### config.mk
export PLATFORM = asap7
export DESIGN_NAME = and_gate_test_sequencer
export DESIGN_NICKNAME = d
export VERILOG_FILES = /design/src/rtl/and_gate_test_sequencer.sv
export SDC_FILE = /design/constraint.sdc
export NUM_CORES = 1
export LEC_CHECK = 0
export BUFFER_PORTS_ARGS = -buffer_cell BUFx2_ASAP7_75t_R
export CAP_MARGIN = 20
export CORE_UTILIZATION = 50
export CORNER = WC
export DETAILED_ROUTE_END_ITERATION = 8
export PLACE_DENSITY = 0.82
export SETUP_SLACK_MARGIN = 20.0
export SLEW_MARGIN = 20
export SYNTH_ARGS = -nofsm -noshare
export SYNTH_HDL_FRONTEND = slang
export SYNTH_SLANG_ARGS = --single-unit
export TNS_END_PERCENT = 30
### constraint.sdc
# times in ps, capacitances in fF
create_clock -name i_clk -period 530 [get_ports i_clk]
set_clock_uncertainty 20 [all_clocks]
set_input_delay 106 -clock i_clk [delete_from_list [all_inputs] [get_ports i_clk]]
set_output_delay 106 -clock i_clk [all_outputs]
set_load 3 [all_outputs]
### src/rtl/and_gate_test_sequencer.sv
// Walks every input vector of an N_IN-input gate, holds each for HOLD_CYCLES clocks,
// checks the sampled gate output against the AND of the inputs, and reports pass/done.
// Optional: define GATE_SEQ_STOP_ON_ERR_EN to end the run on the first mismatch.
module and_gate_test_sequencer #(
    parameter int N_IN        = 2,
    parameter int HOLD_CYCLES = 10,
    parameter int ERR_W       = 8
) (
    input  logic             i_clk,
    input  logic             i_rst_n,
    input  logic             i_start,
    input  logic             i_gate_out,
    output logic [N_IN-1:0]  o_gate_in,
    output logic [N_IN-1:0]  o_vec_idx,
    output logic             o_busy,
    output logic             o_done,
    output logic             o_pass,
    output logic             o_mismatch,
    output logic [ERR_W-1:0] o_err_count
);

    localparam int               HC_W      = $clog2(HOLD_CYCLES);
    localparam logic [HC_W-1:0]  HOLD_LAST = HC_W'(HOLD_CYCLES - 1);
    localparam logic [N_IN-1:0]  VEC_LAST  = '1;
    localparam logic [ERR_W-1:0] ERR_MAX   = '1;

    typedef enum logic [1:0] {IDLE, RUN, DONE} state_t;

    state_t            r_state;
    logic [HC_W-1:0]   r_hold_cnt;

    logic              w_sample;
    logic              w_fail;
    logic              w_end;
    logic [ERR_W-1:0]  w_err_next;

    // Sample at the last cycle of the hold window; gate_in is registered so the DUT has settled.
    assign w_sample   = (r_state == RUN) && (r_hold_cnt == HOLD_LAST);
    assign w_fail     = w_sample && (i_gate_out != (&o_gate_in));
    assign w_err_next = (o_err_count == ERR_MAX) ? o_err_count : o_err_count + 1'b1;

`ifdef GATE_SEQ_STOP_ON_ERR_EN
    assign w_end = w_fail || (o_vec_idx == VEC_LAST);
`else
    assign w_end = (o_vec_idx == VEC_LAST);
`endif

    always_ff @(posedge i_clk) begin
        if (!i_rst_n) begin
            r_state     <= IDLE;
            r_hold_cnt  <= '0;
            o_gate_in   <= '0;
            o_vec_idx   <= '0;
            o_busy      <= 1'b0;
            o_done      <= 1'b0;
            o_pass      <= 1'b0;
            o_mismatch  <= 1'b0;
            o_err_count <= '0;
        end else begin
            o_mismatch <= w_fail;
            case (r_state)
                IDLE, DONE: begin
                    if (i_start) begin
                        r_state     <= RUN;
                        r_hold_cnt  <= '0;
                        o_gate_in   <= '0;
                        o_vec_idx   <= '0;
                        o_busy      <= 1'b1;
                        o_done      <= 1'b0;
                        o_pass      <= 1'b0;
                        o_err_count <= '0;
                    end
                end
                RUN: begin
                    if (w_sample) begin
                        r_hold_cnt <= '0;
                        if (w_fail)
                            o_err_count <= w_err_next;
                        if (w_end) begin
                            // Vectors freeze at the last applied value so the result stays inspectable.
                            r_state <= DONE;
                            o_busy  <= 1'b0;
                            o_done  <= 1'b1;
                            o_pass  <= !w_fail && (o_err_count == '0);
                        end else begin
                            o_vec_idx <= o_vec_idx + 1'b1;
                            o_gate_in <= o_vec_idx + 1'b1;
                        end
                    end else begin
                        r_hold_cnt <= r_hold_cnt + 1'b1;
                    end
                end
                default: r_state <= IDLE;
            endcase
        end
    end

endmodule
### asap7_excerpts/config.mk
# Excerpt of asap7/config.mk
# The design's config.mk overrides what is set with ?=.
export DONT_USE_CELLS          = *x1p*_ASAP7* *xp*_ASAP7*
export DONT_USE_CELLS          += SDF* ICG*
export MIN_ROUTING_LAYER       ?= M2
export MIN_CLK_ROUTING_LAYER   ?= M4
export MAX_ROUTING_LAYER       ?= M7
### asap7_excerpts/tech.lef
# Excerpt of asap7/lef/asap7_tech_1x_201209.lef
LAYER M1
  TYPE ROUTING ;
  DIRECTION VERTICAL ;
  PITCH 0.036 ;
  WIDTH 0.018 ;
END M1
LAYER M2
  TYPE ROUTING ;
  DIRECTION HORIZONTAL ;
  WIDTH 0.018 ;
  PITCH 0.045 0.036 ;
END M2
LAYER M3
  TYPE ROUTING ;
  DIRECTION VERTICAL ;
  PITCH 0.036 ;
  WIDTH 0.018 ;
END M3
LAYER M4
  TYPE ROUTING ;
  DIRECTION HORIZONTAL ;
  PITCH 0.048 ;
  WIDTH 0.024 ;
END M4
LAYER M5
  TYPE ROUTING ;
  DIRECTION VERTICAL ;
  PITCH 0.048 ;
  WIDTH 0.024 ;
END M5
LAYER M6
  TYPE ROUTING ;
  DIRECTION HORIZONTAL ;
  PITCH 0.064 ;
  WIDTH 0.032 ;
END M6
LAYER M7
  TYPE ROUTING ;
  DIRECTION VERTICAL ;
  PITCH 0.064 ;
  WIDTH 0.032 ;
  TYPE ROUTING ;
  DIRECTION VERTICAL ;
END M7
# Excerpt of asap7/lef/asap7sc7p5t_28_R_1x_220121a.lef
SITE asap7sc7p5t
  CLASS CORE ;
  SIZE 0.054 BY 0.270 ;
END asap7sc7p5t
### asap7_excerpts/setRC.tcl
# Excerpt of asap7/setRC.tcl
# kohm/um and fF/um, for estimates until the routed wires are extracted.
set_layer_rc -layer M2 -resistance 4.62311E-02 -capacitance 1.84542E-01
set_layer_rc -layer M3 -resistance 3.63251E-02 -capacitance 1.53955E-01
set_layer_rc -layer M4 -resistance 2.03083E-02 -capacitance 1.89434E-01
set_layer_rc -layer M5 -resistance 1.93005E-02 -capacitance 1.71593E-01
set_layer_rc -layer M6 -resistance 1.18619E-02 -capacitance 1.76146E-01
set_layer_rc -layer M7 -resistance 1.25311E-02 -capacitance 1.47030E-01
set_wire_rc -signal -resistance 3.23151E-02 -capacitance 1.73323E-01
set_wire_rc -clock -resistance 5.13971E-02 -capacitance 1.44549E-01
### asap7_excerpts/cells.lib
/* Excerpt of the cell library that the flow read, with its values unchanged. Cells: for some kinds
   of gate, the type with the most total area after synthesis (run 1). It also covers part of the
   worst setup path after synthesis (run 1). Some of that path's arcs have their delay table, with
   only the index points near the path's slews and loads. All files have the units and conditions of
   the first. Other cells, attributes and tables are omitted. */
/* asap7/lib/NLDM/asap7sc7p5t_INVBUF_RVT_SS_nldm_220122.lib.gz */
library (asap7sc7p5t_INVBUF_RVT_SS_nldm_211120) {
  delay_model : table_lookup;
  capacitive_load_unit (1,ff);
  leakage_power_unit : "1pW";
  time_unit : "1ps";
  voltage_unit : "1V";
  nom_temperature : 100;
  nom_voltage : 0.63;
  operating_conditions (PVT_0P63V_100C) {
    process : 1;
    temperature : 100;
    voltage : 0.63;
  }
  lu_table_template (delay_template_7x7_x1) {
    variable_1 : input_net_transition;
    variable_2 : total_output_net_capacitance;
  }
  cell (BUFx6f_ASAP7_75t_R) {
    area : 0.1458;
    pin (Y) {
      direction : output;
      function : "A";
      timing () {
        related_pin : "A";
        timing_sense : positive_unate;
        timing_type : combinational;
        cell_fall (delay_template_7x7_x1) {
          index_1 ("10, 20, 40");
          index_2 ("2.88, 5.76, 11.52, 23.04");
          values ( \
            "25.3251, 28.6431, 34.2268, 44.2316", \
            "28.8082, 32.1925, 37.8381, 47.8333", \
            "35.6888, 39.0962, 44.7122, 54.6717" \
          );
        }
      }
    }
    pin (A) {
      direction : input;
      capacitance : 1.11924;
    }
  }
  cell (INVx1_ASAP7_75t_R) {
    area : 0.04374;
    leakage_power () {
      value : 707.158;
    }
    pin (Y) {
      direction : output;
      function : "!A";
    }
    pin (A) {
      direction : input;
      capacitance : 0.578766;
    }
  }
}
/* asap7/lib/NLDM/asap7sc7p5t_SEQ_RVT_SS_nldm_220123.lib */
library (asap7sc7p5t_SEQ_RVT_SS_nldm_220123) {
  lu_table_template (delay_template_7x7) {
    variable_1 : input_net_transition;
    variable_2 : total_output_net_capacitance;
  }
  cell (DFFHQNx1_ASAP7_75t_R) {
    area : 0.2916;
    leakage_power () {
      value : 3148.24;
    }
    pin (QN) {
      direction : output;
      function : "IQN";
      timing () {
        related_pin : "CLK";
        timing_sense : non_unate;
        timing_type : rising_edge;
        cell_fall (delay_template_7x7) {
          index_1 ("5, 10");
          index_2 ("1.44, 2.88, 5.76");
          values ( \
            "77.2515, 90.3294, 109.369", \
            "79.0601, 92.1511, 111.196" \
          );
        }
      }
    }
    pin (CLK) {
      direction : input;
      capacitance : 0.446638;
    }
    pin (D) {
      direction : input;
      capacitance : 0.524726;
    }
    ff (IQN,IQNN) {
      clocked_on : "CLK";
      next_state : "!D";
    }
  }
}
/* asap7/lib/NLDM/asap7sc7p5t_SIMPLE_RVT_SS_nldm_211120.lib.gz */
library (asap7sc7p5t_SIMPLE_RVT_SS_nldm_211120) {
  lu_table_template (delay_template_7x7_x1) {
    variable_1 : input_net_transition;
    variable_2 : total_output_net_capacitance;
  }
  cell (AND3x1_ASAP7_75t_R) {
    area : 0.08748;
    leakage_power () {
      value : 1507.8;
    }
    pin (Y) {
      direction : output;
      function : "(A * B * C)";
    }
    pin (A) {
      direction : input;
      capacitance : 0.548668;
    }
    pin (B) {
      direction : input;
      capacitance : 0.511133;
    }
    pin (C) {
      direction : input;
      capacitance : 0.510343;
    }
  }
  cell (AND4x2_ASAP7_75t_R) {
    area : 0.11664;
    pin (Y) {
      direction : output;
      function : "(A * B * C * D)";
      timing () {
        related_pin : "D";
        timing_sense : positive_unate;
        timing_type : combinational;
        cell_fall (delay_template_7x7_x1) {
          index_1 ("10, 20, 40");
          index_2 ("1.44, 2.88, 5.76");
          values ( \
            "28.9735, 33.5245, 41.3417", \
            "32.4683, 37.0086, 44.8322", \
            "39.7877, 44.2925, 52.0776" \
          );
        }
      }
    }
    pin (A) {
      direction : input;
      capacitance : 0.551918;
    }
    pin (B) {
      direction : input;
      capacitance : 0.510145;
    }
    pin (C) {
      direction : input;
      capacitance : 0.506516;
    }
    pin (D) {
      direction : input;
      capacitance : 0.524189;
    }
  }
  cell (NAND3x1_ASAP7_75t_R) {
    area : 0.16038;
    pin (Y) {
      direction : output;
      function : "(!A) + (!B) + (!C)";
      timing () {
        related_pin : "C";
        timing_sense : negative_unate;
        timing_type : combinational;
        cell_rise (delay_template_7x7_x1) {
          index_1 ("10, 20, 40");
          index_2 ("0.72, 1.44");
          values ( \
            "22.3286, 27.2082", \
            "25.7117, 30.7018", \
            "33.1053, 38.0944" \
          );
        }
      }
    }
    pin (A) {
      direction : input;
      capacitance : 1.2053;
    }
    pin (B) {
      direction : input;
      capacitance : 1.17111;
    }
    pin (C) {
      direction : input;
      capacitance : 1.11928;
    }
  }
  cell (OR4x1_ASAP7_75t_R) {
    area : 0.10206;
    pin (Y) {
      direction : output;
      function : "(A) + (B) + (C) + (D)";
      timing () {
        related_pin : "D";
        timing_sense : positive_unate;
        timing_type : combinational;
        cell_fall (delay_template_7x7_x1) {
          index_1 ("20, 40, 80, 160");
          index_2 ("0.72, 1.44");
          values ( \
            "59.705, 66.0229", \
            "62.8918, 69.2171", \
            "68.3739, 74.7798", \
            "75.2236, 81.9544" \
          );
        }
      }
    }
    pin (A) {
      direction : input;
      capacitance : 0.553988;
    }
    pin (B) {
      direction : input;
      capacitance : 0.50988;
    }
    pin (C) {
      direction : input;
      capacitance : 0.505853;
    }
    pin (D) {
      direction : input;
      capacitance : 0.524946;
    }
  }
  cell (OR5x1_ASAP7_75t_R) {
    area : 0.11664;
    pin (Y) {
      direction : output;
      function : "(A) + (B) + (C) + (D) + (E)";
      timing () {
        related_pin : "E";
        timing_sense : positive_unate;
        timing_type : combinational;
        cell_fall (delay_template_7x7_x1) {
          index_1 ("40, 80, 160");
          index_2 ("1.44, 2.88, 5.76");
          values ( \
            "83.8743, 95.0801, 113.129", \
            "89.0235, 100.183, 118.266", \
            "95.5176, 107.078, 125.597" \
          );
        }
      }
    }
    pin (A) {
      direction : input;
      capacitance : 0.483058;
    }
    pin (B) {
      direction : input;
      capacitance : 0.434739;
    }
    pin (C) {
      direction : input;
      capacitance : 0.433194;
    }
    pin (D) {
      direction : input;
      capacitance : 0.434474;
    }
    pin (E) {
      direction : input;
      capacitance : 0.47167;
    }
  }
}
* The excerpt's cells in the synthesized netlist (run 1)
** Instances and area
- DFFHQNx1 :: number 20, area 5.832 µm²
- INVx1 :: number 23, area 1.006 µm²
- AND3x1 :: number 11, area 0.962 µm²
- OR4x1 :: number 6, area 0.612 µm²
- NAND3x1 :: number 2, area 0.321 µm²
- AND4x2 :: number 2, area 0.233 µm²
- BUFx6f :: number 1, area 0.146 µm²
- OR5x1 :: number 1, area 0.117 µm²
- other types (19) :: number 60, area 6.196 µm²
- total :: number 126, area 15.426 µm²

* Slew, load and delay along the worst setup path after synthesis (run 1)
No wires, ideal clock.
** Launch
- Path kind :: reg-to-reg
- Clock arrival at the launching flip-flop :: 0.0 ps
** Arc by arc
- DFFHQNx1 :: pins CLK to QN, edges rise to fall, input transition 0.0 ps, fanout 7, load 3.57 fF, arc delay 93.1 ps, arrival at the output 93.1 ps
- OR5x1 :: pins E to Y, edges fall to fall, input transition 61.4 ps, fanout 3, load 1.98 fF, arc delay 90.8 ps, arrival at the output 183.9 ps
- OR4x1 :: pins D to Y, edges fall to fall, input transition 40.0 ps, fanout 1, load 0.51 fF, arc delay 61.1 ps, arrival at the output 245.0 ps
- AND4x2 :: pins D to Y, edges fall to fall, input transition 20.8 ps, fanout 1, load 1.12 fF, arc delay 31.7 ps, arrival at the output 276.7 ps
- BUFx6f :: pins A to Y, edges fall to fall, input transition 12.6 ps, fanout 9, load 6.11 fF, arc delay 29.9 ps, arrival at the output 306.6 ps
- NAND3x1 :: pins C to Y, edges fall to rise, input transition 17.6 ps, fanout 2, load 1.39 fF, arc delay 29.6 ps, arrival at the output 336.2 ps
- AND3x2 :: pins B to Y, edges rise to rise, input transition 39.2 ps, fanout 1, load 0.52 fF, arc delay 44.9 ps, arrival at the output 381.1 ps
** End of the path
- Data arrival time :: 381.1 ps
- Data required time :: 480.9 ps
- Path slack :: 99.8 ps

==> qor.yml, run 1 <==
floorplan:
  core_um2: 29.7
  die-height_um: 7.55
  start_util_pct: 51.9
  die_area_um2: 57.1
  die_w_um: 7.55
  io-pin-count: 20
  placementRows: 20
clock_network:
  cts_root_buf: "BUFx2"
  clock_path_buffers: 2
  cts_setup_buffers: 0
  htreeDepth: 1
  cts_tree: "built"
  clk_latency_ps: 69
  clk_pin_slew_worst_paths_ps: 56
  cts_buffers: 3
  cts_hold_buffers: 0
  cts_sinks: 20
  ctsResizeCount: 0
yosys:
  synthesis.nets: 130
  synth_area_leaders: "DFFHQNx1 (38%), INVx1 (6.5%), AND3x1 (6.2%)"
  synth_cell_type_count: 27
  synth_area_um2: 15.4
  ys_warn_count: 1
  synth.top_cell.area_share_pct: 37.8
  synth_cells: 126
  synth-seq-cells: 20
  ys_seq_area_share_pct: 37.8
  avgSynthCellArea_um2: 0.122
  yosysTopAreaCell: "DFFHQNx1"
sta:
  rsz0062_at_grt: "no"
  fin_crit_ps: 444
  relSlewSlack_pct: 73.6
  finalMaxSlewViolations: 0
  hold_viol: 0
  worstMarginPinSlew_ps: 84.4
  fmax_mhz: 2250
  fin_setup_tns_ps: 0
  fin_crit_sh_pct: 83.8
  finalSetupViolations: 0
setup_path:
  rr_startpoint: "o_err_count[1]"
  crit_fanout: 9
  worstPathCellList: "OR5x1 > OR4x1 > AND4x2 > NAND3x1 > AND3x2"
  cp_top_family: "simple AND/OR/NAND/NOR gates"
  required_ps: 565
  end_kind: "register"
  path_class: "reg2reg"
  crit_slowest_cell: "DFFHQNx1"
  crit_path_start: "o_err_count[1]"
  critPathBufInv: 0
  r2r_setup_slack_ps: 86
  crit_path_max_incr_delay_ps: 115
  worst_setup_path_start_kind: "register"
  arrival_ps: 479
power_and_ir_drop:
  p_leak_nw: 231
  powerDensity_nw_per_um2: 3420
  ir_drop_mv: 2.33
layout:
  diodes: 0
  drive_gt1_share_pct: 36.1
  mostFrequentLayoutCells: "INVx1 (23), BUFx2 (22), DFFHQNx1 (20)"
  final_common_cell: "INVx1"
  fin_util_pct: 60.1
  area_delta_synth_final_pct: 15.9
  nNetsFinal: 149
grt:
  grt_use_total_pct: 6.19
  grt-ovfl-total: 0
  grt_pass1_wl_um: 475
  grt_max_degree: 18
  grt_pass1_vias: 1146
routing:
  wl_per_cell_um: 1.50
  via_per_inst: 6.29
  drc: 0
  first_pass_iters: 2
  wl_um: 276
  drtAntennaViolNets: 0
  vias: 1158
  drtIter0Drc: 24
min_path:
  holdCritPathClass: "in2reg"
  min_from: "i_start"
outcome:
  status: "finished, final reports clean"
placement:
  port_buffers: 19
  gp_congestion: 0.486
  hpwl_um: 218
job:
  maxCapViolations: 0
-- Yosys cell counts --
cell       n
OA21x2     4
AO22x1     1
AND4x2     2
AND4x1     4
DFFHQNx1  20
INVx1     23
NOR2x1     4
AO32x1     1
AO221x2    4
OA211x2    3
BUFx2      4
AO21x2     1
OR3x1      5
AOI21x1    3
AO21x1     6
AND3x1    11
NOR2x2     1
XOR2x2     1
AND5x1     1
AND3x2     2
NAND3x1    2
XNOR2x2    2
BUFx6f     1
AND2x2     9
NAND2x1    4
OR4x1      6
OR5x1      1
-- through the flow --
stage,cells,total power [mW],hold WS [ps],setup WS (ps),cell area (um2)
after detailed placement,180,0.0445,69.9,92.2,17.5
final,184,0.0612,48.3,85.7,17.9
after CTS,184,0.0615,46.5,90.2,17.9
after global placement,180,0.0444,68.6,100,17.5
after global routing,184,0.0627,47.3,77.7,17.9
after floorplan,126,0.0432,63.7,99.8,15.4
-- layout make-up --
| type | count | area (um2) |
|---|---|---|
| Timing Repair Buffer | 19 | 1.39 |
| Sequential cell | 20 | 5.83 |
| Clock buffer | 4 | 0.335 |
| Inverter | 23 | 1.01 |
| Multi-Input combinational cell | 78 | 8.15 |
| Tap cell | 40 | 1.17 |
| Fill cell | 164 | 11.9 |
-- kinds of logic after synthesis --
kind of cell	synth area share (%)
buffers and inverters	9.36
XOR/XNOR	3.12
AND/OR/NAND/NOR	32.7
AO/OA/AOI/OAI	17.0
flip-flops	37.8
-- flip-flops by register name, indices dropped and copies added, names as in the netlist --
name and cells:
o_done 1, r_state 2, o_pass 1, o_vec_idx 2
o_err_count 8, o_mismatch 1, r_hold_cnt 4, o_busy 1
-- metal layers --
| metal | track usage (%) | up-vias | wire length, um |
|---|---|---|---|
| M7 | 0 | - | 0 |
| M6 | 0 | 0 | 0 |
| M5 | 1.98 | 0 | 9 |
| M4 | 1.87 | 18 | 26 |
| M3 | 13.0 | 74 | 141 |
| M2 | 13.2 | 594 | 98 |
| M1 | - | 472 | - |
-- worst reg2reg max path, stage delays in order, from the launching register on --
cell and delay (ps):
DFFHQNx1 115, OR5x1 95, OR4x1 63, AND4x2 49, NAND3x1 42, AND3x2 47
-- worst paths after layout --
check	to	cells past startpoint
worst min-delay path	r_state[1]	3
worst min register to register	o_err_count[7]	1
worst max-delay path	o_err_count[6]	5
worst max register to register	o_err_count[6]	5
-- power breakdown --
group / total (mW) / leakage, nW / internal [mW] / switching (mW)
registers: 0.0362 / 51.3 / 0.0357 / 0.000524
clock network: 0.0182 / 4.71 / 0.00723 / 0.0110
logic: 0.00676 / 175 / 0.00265 / 0.00393
Note: power is estimated with default switching activity, not from simulation.
==> run 2: changes to the inputs <==
--- a/config.mk
+++ b/config.mk
@@ -10,7 +10,7 @@
 export CORE_UTILIZATION = 50
 export CORNER = WC
 export DETAILED_ROUTE_END_ITERATION = 8
-export PLACE_DENSITY = 0.82
+export PLACE_DENSITY = 0.85
 export SETUP_SLACK_MARGIN = 20.0
 export SLEW_MARGIN = 20
 export SYNTH_ARGS = -nofsm -noshare
==> constraint.sdc (replaced) <==
# times in ps, capacitances in fF
create_clock -name i_clk -period 398 [get_ports i_clk]
set_clock_uncertainty 20 [all_clocks]
set_input_delay 79.6 -clock i_clk [delete_from_list [all_inputs] [get_ports i_clk]]
set_output_delay 79.6 -clock i_clk [all_outputs]
set_load 3 [all_outputs]
==> run 2 against run 1 <==
Net effect:
- core utilization rose by 4.6 points
- register-to-register slack got worse by 82 ps
- routed wire length rose by 12%
- combinational power rose by 54%
- first-iteration DRC count rose by 71%
- die area did not move
- sequential cell count did not move
==> qor.yml, run 2 (synthesized netlist as in run 1, its figures left out) <==
layout:
  mostFrequentLayoutCells: "BUFx2 (35), DFFHQNx1 (20), INVx1 (19)"
  largest_register_ffs: 8  # unchanged
  design_area_um2: 19.2  # +7.7%
  top_regs: "o_err_count: 8 flops, r_hold_cnt: 4 flops"
  drive_gt1_share_pct: 45.6  # +9.5 points
  final_common_cell: "BUFx2"
  nNetsFinal: 166  # +11%
  area_delta_synth_final_pct: 24.8
  diodes: 0  # unchanged
  regMostFlops: "o_err_count"
setup_path:
  crit_fanout: 7  # -2
  required_ps: 433  # -132 ps
  worst_setup_path_start_kind: "register"
  end_kind: "register"
  arrival_ps: 429  # -50 ps
  path_class: "reg2reg"
placement:
  place_area_um2: 18.8  # +7.0%
  hpwl_um: 245  # +12%
  port_buffers: 19  # unchanged
  gp_congestion: 0.510  # +5.0%
  dpl_worst_slack_ps: 2.60  # -89.6 ps
grt:
  grt-ovfl-total: 0  # unchanged
  grt_pass1_vias: 1216  # +6.1%
  m4_usage_pct: 2.44  # +0.58 points
  grt_use_total_pct: 6.90  # +0.71 points
  top_usage_layer: "M2"
  grt_util_m3_pct: 13.8  # +0.87 points
  grt_max_degree: 18  # unchanged
  grt_pass1_wl_um: 512  # +7.8%
  grt_use_m2_pct: 14.6  # +1.4 points
floorplan:
  die_w_um: 7.55  # unchanged
  die-height_um: 7.55  # unchanged
  start_util_pct: 51.9  # unchanged
  core_um2: 29.7  # unchanged
  placementRows: 20  # unchanged
  die_area_um2: 57.1  # unchanged
  io-pin-count: 20  # unchanged
outcome:
  status: "finished, final reports clean"
routing:
  drc: 0  # unchanged
  vias: 1247  # +7.7%
  wl_per_cell_um: 1.55  # +3.3%
  via_per_inst: 6.24  # -0.93%
  drtAntennaViolNets: 0  # unchanged
  wl_um: 310  # +12%
  first_pass_iters: 3  # +1
  drtIter0Drc: 41  # +71%
clock_network:
  cts_sinks: 20  # unchanged
  clk_pin_slew_worst_paths_ps: 52  # -3 ps
  clock_path_buffers: 2  # unchanged
  htreeDepth: 1  # unchanged
  clk_latency_ps: 68  # about the same
  cts_hold_buffers: 0  # unchanged
  cts_tree: "built"
  cts_root_buf: "BUFx2"
  cts_buffers: 3  # unchanged
sta:
  rsz0062_at_grt: "yes"
  worstMarginPinSlew_ps: 83.5  # -0.957 ps
  fin_crit_ps: 394  # -50.2 ps
  setup_slack_ps: 3.88  # -81.8 ps
  finalMaxSlewViolations: 0  # unchanged
  hold_viol: 0  # unchanged
  finalSetupViolations: 0  # unchanged
  fmax_mhz: 2540  # +13%
  fin_crit_sh_pct: 99.0  # +15 points
  relSlewSlack_pct: 73.9  # +0.30 points
power_and_ir_drop:
  ir_drop_mv: 2.18  # -6.4%
  powerDensity_nw_per_um2: 4070  # +19%
  p_leak_nw: 263  # +14%
  power_mw: 0.0784  # +28%
job:
  maxCapViolations: 0  # unchanged
min_path:
  holdCritPathClass: "in2reg"
-- run 2: cell count changes in the layout (fill, tap and decap cells not counted), sizes merged --
| cell | change |
|---|---|
| BUF | +16 |
-- run 2: cell type report --
class	instances	area (um2)
clock buffers	3	0.219
fillers	167	10.5
inverters	23	1.06
multi-input cells	78	8.28
flip-flops and latches	20	5.83
well taps	40	1.17
repair buffers	36	2.68
-- run 2: worst paths after layout --
path                                startpoint              to  slack [ps]  cells after the start
worst min register to register  o_err_count[7]  o_err_count[7]          73                      1
worst max register to register  o_err_count[3]  o_err_count[3]           4                      5
worst max-delay path            o_err_count[3]  o_err_count[3]           4                      5
worst min-delay path                   i_start      r_state[1]          27                      3
-- run 2: per-layer routing --
layer | share of wire [%] | wire (um)
M2 | 36 | 113
M6 | 0 | 0
M4 | 11 | 34
M7 | 0 | 0
M3 | 49 | 151
M5 | 2.9 | 9
-- run 2: metrics by stage --
| step | std cells | TNS, ps | hold WS, ps | util [%] |
|---|---|---|---|---|
| after floorplan | 126 | -123 | 63.7 | - |
| after global routing | 200 | -4.65 | 25.6 | 64.7 |
| after detailed placement | 195 | 0 | 72.2 | 63.1 |
| after global placement | 195 | 0 | 70.1 | 63.1 |
| final | 200 | 0 | 26.8 | 64.7 |
| after CTS | 200 | 0 | 26.3 | 64.3 |
-- run 2: worst max-delay path: stages, from the launching register on --
cell	delay (ps)
DFFHQNx1	89
OR5x1	81
OR4x1	60
AND4x2	47
NOR2x2	32
AO221x2	51
-- run 2: timing repair --
| item | in CTS | in global routing |
|---|---|---|
| setup buffers | 2 | 0 |
| endpoints found under the hold margin | 0 | 0 |
| endpoints found under the setup margin | 7 | 15 |
| gates resized for setup | 0 | 8 |
| pin swaps | 1 | 3 |
-- run 2: report_power, final --
| group | internal (mW) | leakage (nW) | switching (mW) |
|---|---|---|---|
| logic | 0.00442 | 209 | 0.00577 |
| registers | 0.0475 | 51.3 | 0.000452 |
| clock network | 0.00612 | 2.83 | 0.0138 |
| total | 0.0580 | 263 | 0.0201 |
==> run 3: changes to the inputs <==
--- a/config.mk
+++ b/config.mk
@@ -7,7 +7,9 @@
 export LEC_CHECK = 0
 export BUFFER_PORTS_ARGS = -buffer_cell BUFx2_ASAP7_75t_R
 export CAP_MARGIN = 20
-export CORE_UTILIZATION = 50
+export CELL_PAD_IN_SITES_DETAIL_PLACEMENT = 2
+export CELL_PAD_IN_SITES_GLOBAL_PLACEMENT = 2
+export CORE_UTILIZATION = 32
 export CORNER = WC
 export DETAILED_ROUTE_END_ITERATION = 8
 export PLACE_DENSITY = 0.85
==> run 3 against run 2 <==
Net effect:
- via count shrank 0.48%
- largest cell class unchanged
- core utilization shrank 23 points
- die area grew 40%
- final area grew 2.0%
- sequential cell count is the same
==> qor.yml, run 3 (synthesized netlist as in run 1, its figures left out) <==
routing:
  wl_per_cell_um: 1.66  # +6.8%
  first_pass_iters: 3  # unchanged
  via_per_inst: 5.85  # -6.1%
  drc: 0  # unchanged
  drtAntennaViolNets: 0  # unchanged
  vias: 1241  # -0.48%
  wl_um: 351  # +13%
  drtIter0Drc: 20  # -51%
grt:
  grt_max_degree: 18  # unchanged
  grt_pass1_wl_um: 569  # +11%
  grt-ovfl-total: 0  # unchanged
  grt_pass1_vias: 1309  # +7.6%
  grt_use_total_pct: 5.68  # -1.2 points
layout:
  diodes: 0  # unchanged
  nNetsFinal: 167  # +0.60%
  fillerInstances: 309  # +85%
  regMostFlops: "o_err_count"
  area_delta_synth_final_pct: 27.2
  layout.cells.non_filler: 212  # +6.0%
  design_area_um2: 19.6  # +2.0%
  top_regs: "o_err_count: 8 flops, r_hold_cnt: 4 flops"
  drive_gt1_share_pct: 43.8  # -1.8 points
  multiInputGateArea_um2: 8.28  # unchanged
  mostFrequentLayoutCells: "BUFx2 (39), INVx1 (23), DFFHQNx1 (20)"
  register_area_um2: 5.83  # unchanged
  largest_register_ffs: 8  # unchanged
  final_common_cell: "BUFx2"
floorplan:
  die_area_um2: 80.0  # +40%
  placementRows: 25  # +25%
  core_um2: 46.7  # +57%
  start_util_pct: 33.1  # -19 points
  io-pin-count: 20  # unchanged
  die-height_um: 8.94  # +18%
  die_w_um: 8.94  # +18%
setup_path:
  worst-r2r-cell-count: 5  # unchanged
  rr_startpoint: "o_vec_idx[1]"
  crit_fanout: 6  # -1
  required_ps: 425  # -8 ps
  timing.rr.end: "o_err_count[2]"
  r2r_setup_slack_ps: 6  # +3 ps
  worst_setup_path_start_kind: "register"
  end_kind: "register"
  arrival_ps: 418  # -10 ps
  path_class: "reg2reg"
placement:
  port_buffers: 19  # unchanged
  hpwl_um: 298  # +22%
  dpl_worst_slack_ps: 6.11  # +3.51 ps
  gp_congestion: 0.501  # -1.9%
  dp_cells: 207  # +6.2%
  place_area_um2: 19.2  # +2.3%
min_path:
  hold_path_depth: 3  # unchanged
  whs_endpoint: "r_state[1]"
  holdCritPathClass: "in2reg"
  min_from: "i_start"
sta:
  rsz0062_at_grt: "yes"
  hold_viol: 0  # unchanged
  finalSetupViolations: 0  # unchanged
  fin_crit_ps: 392  # -2.53 ps
  setup_slack_ps: 6.41  # +2.53 ps
  whs_ps: 28.1  # +1.37 ps
  fin_setup_tns_ps: 0  # unchanged
  worstMarginPinSlew_ps: 84.4  # +0.922 ps
  fin_crit_sh_pct: 98.4  # -0.64 points
  relSlewSlack_pct: 73.6  # -0.29 points
  fmax_mhz: 2550  # +0.65%
  finalMaxSlewViolations: 0  # unchanged
outcome:
  status: "finished, final reports clean"
clock_network:
  htreeDepth: 1  # unchanged
  cts_tree: "built"
  cts_root_buf: "BUFx2"
  cts_sinks: 20  # unchanged
  clock_path_buffers: 2  # unchanged
  clk_latency_ps: 70  # about the same
  clk_pin_slew_worst_paths_ps: 56  # +4 ps
  cts_hold_buffers: 0  # unchanged
  cts_buffers: 3  # unchanged
power_and_ir_drop:
  p_leak_nw: 259  # -1.4%
  ir_drop_mv: 1.03  # -53%
  powerDensity_nw_per_um2: 4190  # +2.8%
job:
  maxCapViolations: 0  # unchanged
-- run 3: cell types whose count changed in the layout (fill, tap and decap cells not counted) --
cell / previous run / this run
INVx2: 4 / 0
BUFx3: 4 / 1
BUFx2: 35 / 39
BUFx4f: 0 / 1
INVx1: 19 / 23
-- run 3: metrics by stage --
stage               total power [mW]  utilization (%)
floorplan                     0.0574                -
detailed placement            0.0605             41.2
global route                  0.0843             42.1
CTS                           0.0827             41.9
finish                        0.0821             42.1
global placement              0.0603             41.2
-- run 3: power by group --
group | switching (mW) | internal, mW | total [mW]
registers | 0.000447 | 0.0475 | 0.0480
clock network | 0.0141 | 0.00963 | 0.0237
logic | 0.00588 | 0.00434 | 0.0104
total | 0.0204 | 0.0615 | 0.0821
-- run 3: cell type report --
class,count,share of cell area [%]
multi-input cells,78,42.2
inverters,23,5.13
repair buffers,37,13.8
flip-flops and latches,20,29.7
clock buffers,4,1.71
well taps,50,7.43
-- run 3: critical path, cell delays in order, from the launching register on --
cell and delay [ps]:
DFFHQNx1 95, NOR2x1 35, XOR2x2 57, AND4x2 78
BUFx3 43, AO221x2 40
-- run 3: repair_timing --
item / in CTS / in global routing
gates resized for setup: 1 / 0
setup buffers: 0 / 1
pin swaps: 5 / 2
endpoints found under the setup margin: 13 / 15
-- run 3: worst max-delay path by stage --
stage                   startpoint             end  slack (ps)  cells after the start
floorplan           o_err_count[0]  o_err_count[2]         -21                      6
global placement    o_err_count[3]  o_err_count[3]          16                      5
detailed placement  o_err_count[0]  o_err_count[6]           6                      5
CTS                 o_err_count[4]  o_err_count[2]           4                      5
global route        o_err_count[2]  o_err_count[4]          -4                      5
finish                o_vec_idx[1]  o_err_count[2]           6                      5
-- run 3: per-layer routing --
metal  wire length (um)  share of wire, %  up-vias  track usage [%]
M1                    -                 -      507                -
M2                  128                36      687             10.6
M3                  192                55       38             13.0
M4                   20               5.7        9             1.68
M5                    8               2.3        0             1.98
M6                    0                 0        0                0
M7                    0                 0        -                0
